$ cat config.mk
export PLATFORM = ihp-sg13g2
export DESIGN_NAME = cpu_datamem_arbiter
export DESIGN_NICKNAME = d
export VERILOG_FILES = /design/src/rtl/cpu_pkg.sv /design/src/rtl/rr_arb2.sv /design/src/rtl/cpu_datamem_arbiter.sv
export SDC_FILE = /design/constraint.sdc
export NUM_CORES = 1
export LEC_CHECK = 0
export ABC_AREA = 1
export BUFFER_PORTS_ARGS = -buffer_cell sg13g2_buf_4
export CAP_MARGIN = 30
export CELL_PAD_IN_SITES_DETAIL_PLACEMENT = 1
export CELL_PAD_IN_SITES_GLOBAL_PLACEMENT = 2
export CORE_ASPECT_RATIO = 1.75
export CORE_MARGIN = 24
export CORE_UTILIZATION = 13
export CTS_CLUSTER_DIAMETER = 30
export DETAILED_ROUTE_END_ITERATION = 8
export GPL_TIMING_DRIVEN = 0
export HOLD_SLACK_MARGIN = 0.03
export PLACE_DENSITY = 0.83
export SLEW_MARGIN = 20
export SYNTH_ARGS = -nofsm -noshare
export SYNTH_HDL_FRONTEND = slang
export SYNTH_SLANG_ARGS = --single-unit
export TNS_END_PERCENT = 10
$ cat constraint.sdc
create_clock -name clk -period 2.3 [get_ports clk]
set_clock_uncertainty 0.1 [all_clocks]
set_input_delay 0.345 -clock clk [delete_from_list [all_inputs] [get_ports clk]]
set_output_delay 0.345 -clock clk [all_outputs]
set_load 0.01 [all_outputs]
$ cat src/rtl/cpu_pkg.sv
// Types shared by the CPU data-memory arbiter and its round-robin helper.
package cpu_pkg;

  typedef enum logic {OWN_CPU = 1'b0, OWN_ACC = 1'b1} mem_owner_t;

  typedef enum logic {ARB_IDLE = 1'b0, ARB_WAIT = 1'b1} arb_state_t;

  // Request/grant vector bit positions.
  localparam int unsigned REQ_CPU = 0;
  localparam int unsigned REQ_ACC = 1;

endpackage

$ cat src/rtl/rr_arb2.sv
// Two-way round-robin arbiter: on a tie the requester that did not win last time wins.
module rr_arb2
  import cpu_pkg::*;
(
  input  logic       clk,
  input  logic       rst_n,
  input  logic [1:0] req,
  input  logic       adv,
  output logic [1:0] gnt
);

  mem_owner_t last_q, last_d;

  always_comb begin
    gnt = 2'b00;
    unique case (req)
      2'b01:   gnt = 2'b01;
      2'b10:   gnt = 2'b10;
      2'b11:   gnt = (last_q == OWN_ACC) ? 2'b01 : 2'b10;
      default: gnt = 2'b00;
    endcase
  end

  always_comb begin
    last_d = last_q;
    if (adv && (gnt != 2'b00)) begin
      last_d = gnt[REQ_ACC] ? OWN_ACC : OWN_CPU;
    end
  end

  // Reset to ACC so the CPU wins the first tie.
  always_ff @(posedge clk or negedge rst_n) begin
    if (!rst_n) begin
      last_q <= OWN_ACC;
    end else begin
      last_q <= last_d;
    end
  end

endmodule

$ cat src/rtl/cpu_datamem_arbiter.sv
// Shares the single-port data memory between CPU load/store and the accelerator master.
// One access in flight; reads wait MEM_LAT cycles, writes complete in their issue cycle.
module cpu_datamem_arbiter
  import cpu_pkg::*;
#(
  parameter int unsigned ADDR_W  = 32,
  parameter int unsigned DATA_W  = 32,
  parameter int unsigned MEM_LAT = 1
) (
  input  logic              clk,
  input  logic              rst_n,
  input  logic              cpu_rd,
  input  logic              cpu_wr,
  input  logic [ADDR_W-1:0] cpu_addr,
  input  logic [DATA_W-1:0] cpu_wdata,
  output logic              cpu_stall,
  output logic [DATA_W-1:0] cpu_rdata,
  output logic              cpu_rvalid,
  input  logic              acc_req,
  input  logic              acc_we,
  input  logic [ADDR_W-1:0] acc_addr,
  input  logic [DATA_W-1:0] acc_wdata,
  output logic              acc_gnt,
  output logic [DATA_W-1:0] acc_rdata,
  output logic              acc_rvalid,
  output logic              mem_en,
  output logic              mem_we,
  output logic [ADDR_W-1:0] mem_addr,
  output logic [DATA_W-1:0] mem_wdata,
  input  logic [DATA_W-1:0] mem_rdata
);

  localparam int unsigned LatW = $clog2(MEM_LAT + 1);
  localparam logic [LatW-1:0] LatInit = LatW'(MEM_LAT - 1);

  arb_state_t      state_q, state_d;
  mem_owner_t      owner_q, owner_d;
  logic [LatW-1:0] lat_cnt_q, lat_cnt_d;

  logic       cpu_req;
  logic [1:0] req;
  logic [1:0] gnt;
  logic       issue;
  logic       issue_we;
  logic       complete;
  logic       cpu_done;

  assign cpu_req = cpu_rd | cpu_wr;
  assign req     = {acc_req, cpu_req};

  // Outputs are forced low while reset is asserted, so every decode is qualified by rst_n.
  assign issue    = rst_n && (state_q == ARB_IDLE) && (req != 2'b00);
  assign issue_we = gnt[REQ_ACC] ? acc_we : cpu_wr;
  assign complete = rst_n && (state_q == ARB_WAIT) && (lat_cnt_q == '0);

  rr_arb2 u_rr_arb2 (
    .clk  (clk),
    .rst_n(rst_n),
    .req  (req),
    .adv  (issue),
    .gnt  (gnt)
  );

  always_comb begin
    state_d   = state_q;
    owner_d   = owner_q;
    lat_cnt_d = lat_cnt_q;
    unique case (state_q)
      ARB_IDLE: begin
        if (issue && !issue_we) begin
          state_d   = ARB_WAIT;
          lat_cnt_d = LatInit;
          owner_d   = gnt[REQ_ACC] ? OWN_ACC : OWN_CPU;
        end
      end
      ARB_WAIT: begin
        if (lat_cnt_q == '0) begin
          state_d = ARB_IDLE;
        end else begin
          lat_cnt_d = lat_cnt_q - LatW'(1);
        end
      end
      default: state_d = ARB_IDLE;
    endcase
  end

  always_ff @(posedge clk or negedge rst_n) begin
    if (!rst_n) begin
      state_q   <= ARB_IDLE;
      owner_q   <= OWN_ACC;
      lat_cnt_q <= '0;
    end else begin
      state_q   <= state_d;
      owner_q   <= owner_d;
      lat_cnt_q <= lat_cnt_d;
    end
  end

  always_comb begin
    mem_en    = issue;
    mem_we    = issue && issue_we;
    mem_addr  = '0;
    mem_wdata = '0;
    if (issue) begin
      mem_addr  = gnt[REQ_ACC] ? acc_addr : cpu_addr;
      mem_wdata = gnt[REQ_ACC] ? acc_wdata : cpu_wdata;
    end
  end

  always_comb begin
    acc_gnt    = issue && gnt[REQ_ACC];
    cpu_rvalid = complete && (owner_q == OWN_CPU);
    acc_rvalid = complete && (owner_q == OWN_ACC);
    cpu_rdata  = cpu_rvalid ? mem_rdata : '0;
    acc_rdata  = acc_rvalid ? mem_rdata : '0;
  end

  // The CPU gets exactly one stall-free cycle per access: write issue or read completion.
  assign cpu_done  = (issue && gnt[REQ_CPU] && cpu_wr) || cpu_rvalid;
  assign cpu_stall = rst_n && cpu_req && !cpu_done;

endmodule

==> metrics, run 1 <==
kind of critical path=in -> out; total number of nets in the final design=830; cell with the largest stage delay on the worst path=nor2b_2; CTS HTree Levels=1; RR Endpoint=u_rr_arb2.last_q$_DFFE_PN1P_; number of clock buffers inserted by TritonCTS=3; number of cells on the worst hold path=2; leftover overflow at the end of global routing=0; Max Fclk=roughly 0.47 GHz; count of unresolved DRC violations after routing=0; relative area change from synthesis to final layout=155%; buffer and inverter count on the worst path=6; combinational power share=74.2%; detailed-placement wirelength estimate=between 20000 and 25000 µm; total power per unit cell area=approximately 110 nW/µm²; global-route wire length before repair=between 30000 and 40000 µm; period utilisation layout=about nine tenths; count of port buffers added during placement=roughly 300; register-to-register setup slack=around 1.2 ns; internal cell power=0.529 mW; placement row count=52; root buf cell=buf_8; Total GRT Usage=around 7.4%; Relative slew margins=just over 90%; startpoint class of the critical path=primary input; fraction of power consumed by the clock network=between 15 and 20%; endpoint kind of the worst setup timing path=primary output; number of top-level pins=300; Antenna Violating Nets Remaining=0; fraction of layout instances using a drive strength above 1=56.6%; wire length on Metal2=~9500 µm; post-route cell area=7540 µm²; clock transition time at the flip-flop clock pins of the worst setup and hold paths=about 0.020 ns; total stage count of the critical path=10; sequential power share=approximately a tenth; CTS tree=done; crit-path max cell delay=around 0.20 ns; mean cell area of the mapped netlist=between 8 and 9 µm²; number of endpoints with negative hold slack in the final report=0; Clock Tree Buf Depth=2; vias post-DR=2982; RD Place Congestion=roughly 0.66; die area=roughly 40000 µm²; pins over their fanout limit=0; cell chain of the critical path=buf_4 -> nor2b_1 -> nor2b_2 -> nand2_2 -> buf_4 -> buf_1 -> buf_2 -> buf_1 -> o21ai_1 -> buf_4; origin of the critical flop-to-flop path=state_q$_DFF_PN0_; signal arrival time at the worst endpoint=1.67 ns; worst hold path class=reg -> reg; vertical die dimension=between 200 and 250 µm; gate family responsible for the most delay along the worst path=buffers and inverters; horizontal extent of the die=162 µm; via count of the first global-routing pass=approximately 3.4k; worst-case vdd ir drop=around 2.3 mV; hold path startpoint=owner_q$_DFFE_PN1P_; post-synth net total=506; overall routed net length=around 23000 µm; Switch Pwr=about 0.3 mW; number of slew-limit violations in the final report=0; well tap count=0; post-synthesis register bit count=3; final setup violation count=0; Post-Syn Area=~3000 µm²; clock sinks=3; Hold Crit Endpoint=owner_q$_DFFE_PN1P_; total area of multi-input combinational cells=~1900 µm²; minimum setup slack in the final design=0.187 ns; Yosys cell types=17; antenna violations before repair=0; Setup Fix Bufs, Post-CTS=0; placed cell count=between 600 and 700; Yosys Warn Count=1; maximum number of pins on one net before global-route repair=9; fraction of power spent switching nets=between 30% and 40%; length of routed Metal4 wiring=~23 µm; static leakage=940 nW; initial core utilization=a little over an eighth; Iteration-0 DRC Markers=79; core area=22400 µm²; Layout Cells excl Fill=around 660; highest net fanout along the worst path=8; routed length per placed instance=about 34 µm; shortest period the worst path allows=2.11 ns; sequential cell area=between 100 and 150 µm²; unrepaired setup endpoints after global routing=false; number of cells on the worst reg-to-reg path=7; max cap viols=0; minimum setup slack after placement=-0.226 ns; post-place instance area=roughly 7400 µm²; Diodes inserted=0; fill cell instance count of the final layout=1755; routed vias/inst=approximately 4.5; total iterations of the first detailed-routing run=4; measured slew at the worst slew-check pin=around 0.22 ns; cell repeated most along the worst path=buf_4; result of the run=completed; WP data required=1.86 ns; worst hold slack=roughly 0.2 ns; insertion delay to the later sink of the worst-skew pair=around 0.12 ns; Metal3 wire length=between 10000 and 15000 µm; part of the Yosys area used for sequential elements=under 10%; cells after synthesis=340
what timing repair did:
action,4_1_cts,5_1_grt
setup endpoints to repair,40,25
resized for setup,5,2
gates cloned,0,0
endpoints found under the hold margin,0,0
hold buffers,0,0
stage by stage:
step                      util, %  setup TNS, ns  total power, mW
after global placement       32.6              0            0.673
after floorplan                 -              0            0.286
after CTS                    33.7              0            0.831
after detailed placement     33.3          -7.15            0.705
after global routing         33.7              0            0.873
final                        33.7              0            0.822
kinds of logic (layout without fill, tap and decap cells):
logic type	after synthesis	in the layout	synth area share, %
buffers and inverters	124	447	31.7
flip-flops	3	3	4.97
AND/OR/NAND/NOR	145	145	42.5
AO/OA/AOI/OAI	68	68	20.8
registers in the layout, summed over array words and instances, names as in the netlist:
register,cells
owner_q,1
u_rr_arb2.last_q,1
state_q,1
metal layers:
layer   GRT usage, %  part of all wire, %
Metal5             0                    0
Metal4             0                 0.10
Metal3          14.6                   58
Metal2          14.7                   42
placed cells by master, fill, tap and decap left out, types with 2 or more instances in the layout:
master	count
a21oi_1	3
buf_1	21
buf_16	5
buf_2	11
buf_4	301
buf_8	4
dfrbpq_1	3
inv_1	104
nand2_1	20
nand2_2	51
nand3_1	4
nor2_1	66
nor2b_1	2
o21ai_1	65
how the worst max path moves through the flow:
stage          startpoint      endpoint  slack (ns)
6_report            rst_n  mem_addr[10]        0.19
5_1_grt             rst_n  mem_addr[21]       0.009
4_1_cts             rst_n   mem_addr[8]       0.007
3_5_place_dp        rst_n  mem_addr[18]       -0.23
3_3_place_gp        rst_n  mem_addr[11]        0.43
2_1_floorplan       rst_n   mem_addr[0]        0.82
worst register-to-register path, stage delays in order (launching register included):
cell      delay [ns]
dfrbpq_1        0.17
nor2b_1         0.06
nor2b_2         0.20
nand2_2         0.08
buf_4           0.09
buf_1           0.15
buf_2           0.13
o21ai_1         0.04
cell type report:
cell class                      count  share of cell area (%)
Buffer                             20                    4.91
Inverter                          104                    7.53
Timing Repair Buffer              319                    59.7
Clock buffer                        3                   0.939
Multi-Input combinational cell    213                    24.9
Sequential cell                     3                    1.95
Clock inverter                      1                  0.0722
cells in the mapped netlist:
master / instances / area, µm²
buf_16: 5 / 227
nor2b_1: 2 / 18.1
nand3_1: 4 / 36.3
buf_1: 7 / 50.8
nor2b_2: 1 / 12.7
inv_2: 1 / 7.26
nand2_1: 20 / 145
inv_1: 103 / 561
o21ai_1: 65 / 590
buf_2: 6 / 54.4
nor2_1: 66 / 479
a21oi_1: 3 / 27.2
nand2_2: 51 / 555
buf_8: 1 / 23.6
nor2_2: 1 / 10.9
buf_4: 1 / 14.5
dfrbpq_1: 3 / 147
power by group through the flow:
stage,Sequential (mW),Clock [mW],Combinational (mW)
floorplan,0.0865,0,0.199
global placement,0.0873,0,0.586
global route,0.0880,0.127,0.658
finish,0.0871,0.125,0.610
detailed placement,0.0877,0,0.617
CTS,0.0874,0.125,0.619
Note: power is estimated with default switching activity, not from simulation.
==> run 2, diff against run 1 <==
--- a/config.mk
+++ b/config.mk
@@ -11,7 +11,6 @@
 export CELL_PAD_IN_SITES_DETAIL_PLACEMENT = 1
 export CELL_PAD_IN_SITES_GLOBAL_PLACEMENT = 2
 export CORE_ASPECT_RATIO = 1.75
-export CORE_MARGIN = 24
 export CORE_UTILIZATION = 13
 export CTS_CLUSTER_DIAMETER = 30
 export DETAILED_ROUTE_END_ITERATION = 8
==> run 2 against run 1 <==
Against the previous run: clock power hardly changed; die area is 13% lower; routed wire length is 6.3% lower; via count is 0.50% higher; combinational power hardly changed; largest cell class unchanged; clock-buffer cell count stayed put; cell area hardly changed; maximum frequency is 0.50% lower; power hardly changed; critical path depth is 2 higher.
==> metrics, run 2 (synthesis gave the netlist of run 1 again) <==
result of the run=completed; crit-path max cell delay=0.20 ns; measured slew at the worst slew-check pin=about 0.25 ns; count of unresolved DRC violations after routing=0; detailed-placement wirelength estimate=approximately 20000 µm; Antenna Violating Nets Remaining=0; Clock Tree Buf Depth=2; via count of the first global-routing pass=approximately 3.4k; static leakage=942 nW; total power per unit cell area=between 100 and 150 nW/µm²; routed length per placed instance=about 32 µm; relative area change from synthesis to final layout=155%; Iteration-0 DRC Markers=120; global-route wire length before repair=29300 µm; Total GRT Usage=7.93%; Max Fclk=0.471 GHz; worst hold slack=between 0.2 and 0.25 ns; Layout Cells excl Fill=around 660; vias post-DR=2997; fraction of layout instances using a drive strength above 1=between 50 and 60%; power after layout=~0.82 mW; signal arrival time at the worst endpoint=around 1.7 ns; total iterations of the first detailed-routing run=4; worst hold path class=reg -> reg; horizontal extent of the die=about 150 µm; vertical die dimension=235 µm; clock sinks=3; startpoint class of the critical path=primary input; kind of critical path=in -> out; number of slew-limit violations in the final report=0; fill cell instance count of the final layout=between 1.5k and 2k; most frequent standard cell in the layout excluding fill and tap cells=buf_4; endpoint kind of the worst setup timing path=primary output; period utilisation layout=92.3%; highest net fanout along the worst path=8; CTS tree=done; RD Place Congestion=~0.65; shortest period the worst path allows=2.12 ns; well tap count=0; Regs by FF count=owner_q x1, state_q x1, u_rr_arb2.last_q x1; unrepaired setup endpoints after global routing=false; total area of multi-input combinational cells=1870 µm²; WP data required=about 1.9 ns; cell chain of the critical path=buf_4 -> nor2b_1 -> nor2b_2 -> inv_2 -> nor2_2 -> buf_8 -> buf_4 -> buf_16 -> buf_2 -> nand2_2 -> o21ai_1 -> buf_4; buffer and inverter count on the worst path=7; maximum number of pins on one net before global-route repair=9; minimum setup slack after placement=-0.320 ns; placed cell count=between 600 and 700; insertion delay to the later sink of the worst-skew pair=roughly 0.12 ns; Setup Fix Bufs, Post-CTS=0; number of endpoints with negative hold slack in the final report=0; commonest non-fill, non-tap cells in the layout=302 x buf_4, 104 x inv_1, 66 x nor2_1, 65 x o21ai_1, 51 x nand2_2; initial core utilization=a little over an eighth; number of clock buffers inserted by TritonCTS=3; root buf cell=buf_8; final setup violation count=0; count of port buffers added during placement=around 300; number of top-level pins=300; worst-case vdd ir drop=~3.6 mV; max cap viols=0; cell with the largest stage delay on the worst path=nor2b_2; gate family responsible for the most delay along the worst path=buffers and inverters; clock transition time at the flip-flop clock pins of the worst setup and hold paths=about 0.020 ns; Diodes inserted=0; CTS hold repair buffers=0; sequential cell area=147 µm²; placement row count=52; minimum setup slack in the final design=roughly 0.18 ns; Relative slew margins=around nine tenths; cell repeated most along the worst path=buf_4; core area=approximately 22000 µm²; total number of nets in the final design=830; pins over their fanout limit=0; antenna violations before repair=0; leftover overflow at the end of global routing=0; routed vias/inst=between 4 and 5; die area=35000 µm²; overall routed net length=~21000 µm; CTS HTree Levels=1
[run 2: cell types whose count changed in the layout (fill, tap and decap cells not counted)]
cell   before  now
buf_1      21   20
buf_4     301  302
[run 2: layout make-up]
type	count	area share (%)
Buffer	20	4.91
Clock buffer	3	0.938
Clock inverter	1	0.0722
Inverter	104	7.53
Multi-Input combinational cell	213	24.8
Sequential cell	3	1.95
Timing Repair Buffer	319	59.8
[run 2: power breakdown]
group / switching, mW / internal [mW]
logic: 0.261 / 0.350
clock network: 0.0263 / 0.0967
registers: 0.00354 / 0.0834
[run 2: metrics by stage]
step	utilization, %	TNS (ns)	cell area, µm²
5_1_grt	33.7	0	7540
3_5_place_dp	33.3	-9.58	7440
2_1_floorplan	-	0	2960
3_3_place_gp	32.6	0	7300
6_report	33.7	0	7540
4_1_cts	33.7	0	7530
[run 2: what timing repair did]
action	4_1_cts	5_1_grt
resized for setup	4	5
cloned	0	0
setup endpoints to repair	41	26
pin swaps	0	1
[run 2: path summary, 6_finish.rpt]
check	startpoint	to	slack (ns)	depth (start not counted)
worst max-delay path	rst_n	mem_wdata[8]	0.18	12
worst min-delay path	owner_q$_DFFE_PN1P_	owner_q$_DFFE_PN1P_	0.20	2
worst max register to register	state_q$_DFF_PN0_	u_rr_arb2.last_q$_DFFE_PN1P_	1.15	7
worst min register to register	owner_q$_DFFE_PN1P_	owner_q$_DFFE_PN1P_	0.20	2
max in group asynchronous	rst_n	owner_q$_DFFE_PN1P_	1.76	1
min in group asynchronous	rst_n	state_q$_DFF_PN0_	0.32	1
[run 2: worst register-to-register path, stage by stage (launching register included)]
cell,delay [ns]
dfrbpq_1,0.17
nor2b_1,0.05
nor2b_2,0.20
nand2_2,0.08
buf_4,0.09
buf_1,0.15
buf_2,0.13
o21ai_1,0.04
[run 2: layer usage]
| layer | global-route usage [%] | up-vias | wire (µm) |
|---|---|---|---|
| Metal4 | 0 | 0 | 165 |
| Metal1 | - | 1627 | - |
| Metal3 | 13.7 | 29 | 10600 |
| Metal5 | 0 | - | 0 |
| Metal2 | 18.4 | 1341 | 10400 |
==> run 3, diff against run 2 <==
--- a/config.mk
+++ b/config.mk
@@ -5,18 +5,17 @@
 export SDC_FILE = /design/constraint.sdc
 export NUM_CORES = 1
 export LEC_CHECK = 0
-export ABC_AREA = 1
 export BUFFER_PORTS_ARGS = -buffer_cell sg13g2_buf_4
 export CAP_MARGIN = 30
 export CELL_PAD_IN_SITES_DETAIL_PLACEMENT = 1
 export CELL_PAD_IN_SITES_GLOBAL_PLACEMENT = 2
 export CORE_ASPECT_RATIO = 1.75
-export CORE_UTILIZATION = 13
+export CORE_UTILIZATION = 11
 export CTS_CLUSTER_DIAMETER = 30
 export DETAILED_ROUTE_END_ITERATION = 8
 export GPL_TIMING_DRIVEN = 0
 export HOLD_SLACK_MARGIN = 0.03
-export PLACE_DENSITY = 0.83
+export PLACE_DENSITY = 0.84
 export SLEW_MARGIN = 20
 export SYNTH_ARGS = -nofsm -noshare
 export SYNTH_HDL_FRONTEND = slang
==> run 3 against run 2 <==
Against the previous run: global-route usage grew 0.20 points; register-to-register slack gained 0.16 ns; synthesized cell count shrank 30%; critical path depth shrank 1; cell area shrank 8.5%; routed wire length shrank 4.2%; non-clock buffer count grew 1.
==> metrics, run 3 <==
Synth area leaders=a22oi_1 30%, and2_1 25%, inv_1 16%; total iterations of the first detailed-routing run=4; worst hold slack=between 0.2 and 0.25 ns; total area of multi-input combinational cells=1480 µm²; Max Fclk=between 0.4 and 0.5 GHz; kind of critical path=in -> out; worst hold path class=reg -> reg; endpoint kind of the worst setup timing path=primary output; die area=about 33000 µm²; static leakage=about 900 nW; post-synthesis register bit count=3; overall routed net length=a little over 20000 µm; chip area line of the yosys report=roughly 2300 µm²; Metal2 usage in global routing=a little under a fifth; highest net fanout along the worst path=8; routing usage on Metal3=14.5%; Post-Syn Area=about 2300 µm²; number of cells on the worst reg-to-reg path=7; crit-path max cell delay=around 0.19 ns; root buf cell=buf_8; post-place instance area=6820 µm²; vertical die dimension=between 200 and 250 µm; insertion delay to the later sink of the worst-skew pair=around 0.12 ns; routed length per placed instance=36.1 µm; routed vias/inst=approximately 4.9; post-route cell area=between 6000 and 7000 µm²; post-synth net total=about 400; signal arrival time at the worst endpoint=roughly 1.6 ns; cell repeated most along the worst path=buf_4; worst-case vdd ir drop=roughly 0.81 mV; via count of the first global-routing pass=approximately 3.0k; Setup Fix Bufs, Post-CTS=0; Post-CTS Resized=0; vias post-DR=about 2.7k; period utilisation layout=approximately 90%; CTS HTree Levels=1; Clock Tree Buf Depth=2; WP data required=between 1.5 and 2 ns; CTS hold repair buffers=0; minimum setup slack in the final design=~0.25 ns; part of the Yosys area used for sequential elements=about 6.3%; Yosys Warn Count=1; most frequent standard cell in the layout excluding fill and tap cells=buf_4; horizontal extent of the die=145 µm; power after layout=0.799 mW; Layout Cells excl Fill=roughly 560; fraction of layout instances using a drive strength above 1=57.5%; RD Place Congestion=just under 0.7; Relative slew margins=90.5%; global-route wire length before repair=around 28000 µm; result of the run=completed; Diodes inserted=0; Total GRT Usage=under 10%; cell chain of the critical path=buf_4 -> nor2b_1 -> and3_1 -> buf_4 -> buf_16 -> buf_2 -> buf_16 -> buf_1 -> a22oi_1 -> inv_1 -> buf_4; commonest non-fill, non-tap cells in the layout=300 x buf_4, 68 x inv_1, 65 x a22oi_1, 65 x and2_1, 23 x buf_1; startpoint class of the critical path=primary input; global routing Metal4 resource utilization=0.0844%; clock transition time at the flip-flop clock pins of the worst setup and hold paths=~0.020 ns; cell with the largest stage delay on the worst path=buf_1; relative area change from synthesis to final layout=195%; sequential cell area=147 µm²; number of slew-limit violations in the final report=0; final core utilization=33.2%; total power per unit cell area=between 100 and 150 nW/µm²; placement row count=50; pins over their fanout limit=0; max cap viols=0; Yosys cell types=21; measured slew at the worst slew-check pin=between 0.2 and 0.25 ns; leftover overflow at the end of global routing=0; Antenna Violating Nets Remaining=0; well tap count=0; initial core utilization=11.2%; maximum number of pins on one net before global-route repair=9; count of unresolved DRC violations after routing=0; antenna violations before repair=0; mean cell area of the mapped netlist=roughly 9.8 µm²; shortest period the worst path allows=between 2 and 2.5 ns; count of port buffers added during placement=approximately 300; cells after synthesis=239; number of cells on the worst hold path=2; area fraction of the dominant cell type after synthesis=just over 30%; core area=20800 µm²; final setup violation count=0; Regs by FF count=owner_q x1, state_q x1, u_rr_arb2.last_q x1; placed cell count=approximately 560; highest-utilization routing layer at the global route stage=Metal2; count leader, synth=inv_1; predominant post-synthesis flop cell=dfrbpq_1; Setup TNS Final=0 ns; number of top-level pins=300; top post-synthesis cells by count=67 x inv_1, 65 x a22oi_1, 65 x and2_1, 11 x buf_2; unrepaired setup endpoints after global routing=false; number of endpoints with negative hold slack in the final report=0; minimum setup slack after placement=roughly 0.089 ns; clock sinks=3; detailed-placement wirelength estimate=around 19000 µm; Iteration-0 DRC Markers=135; total number of nets in the final design=around 730; fill cell instance count of the final layout=1580; cell type contributing the most total cell area after synthesis=a22oi_1; number of clock buffers inserted by TritonCTS=3; CTS tree=done
[run 3: path summary, 6_finish.rpt]
| check | to | slack [ns] | start |
|---|---|---|---|
| worst min register to register | owner_q$_DFFE_PN1P_ | 0.24 | owner_q$_DFFE_PN1P_ |
| worst min-delay path | owner_q$_DFFE_PN1P_ | 0.24 | owner_q$_DFFE_PN1P_ |
| max in group asynchronous | state_q$_DFF_PN0_ | 1.75 | rst_n |
| min in group asynchronous | u_rr_arb2.last_q$_DFFE_PN1P_ | 0.33 | rst_n |
| worst max-delay path | mem_addr[13] | 0.25 | rst_n |
| worst max register to register | owner_q$_DFFE_PN1P_ | 1.31 | state_q$_DFF_PN0_ |
[run 3: logic make-up after synthesis]
logic type | after synthesis | synth area share (%)
compound gates | 70 | 32.5
flops | 3 | 6.30
simple gates | 78 | 30.6
buf+inv | 88 | 30.5
[run 3: routing by layer]
| layer | wire [µm] | vias up |
|---|---|---|
| Metal5 | 0 | - |
| Metal4 | 191 | 0 |
| Metal3 | 10600 | 34 |
| Metal2 | 9470 | 1264 |
| Metal1 | - | 1428 |
[run 3: power by group]
| part | total [mW] | internal [mW] | switching (mW) |
|---|---|---|---|
| clock network | 0.122 | 0.0966 | 0.0250 |
| logic | 0.590 | 0.359 | 0.230 |
| registers | 0.0869 | 0.0826 | 0.00423 |
| total | 0.799 | 0.539 | 0.260 |
[run 3: area by class of cell]
cell class,instances,share of cell area (%)
Buffer,21,5.05
Clock buffer,3,1.03
Clock inverter,1,0.0789
Inverter,67,5.29
Multi-Input combinational cell,148,21.4
Sequential cell,3,2.13
Timing Repair Buffer,319,65.0
[run 3: critical path, delay by kind of cell]
family	cells	cell delay [ns]
buffers and inverters	8	0.89
and+or+nand+nor	2	0.26
AOI/OAI and AO/OA	1	0.12
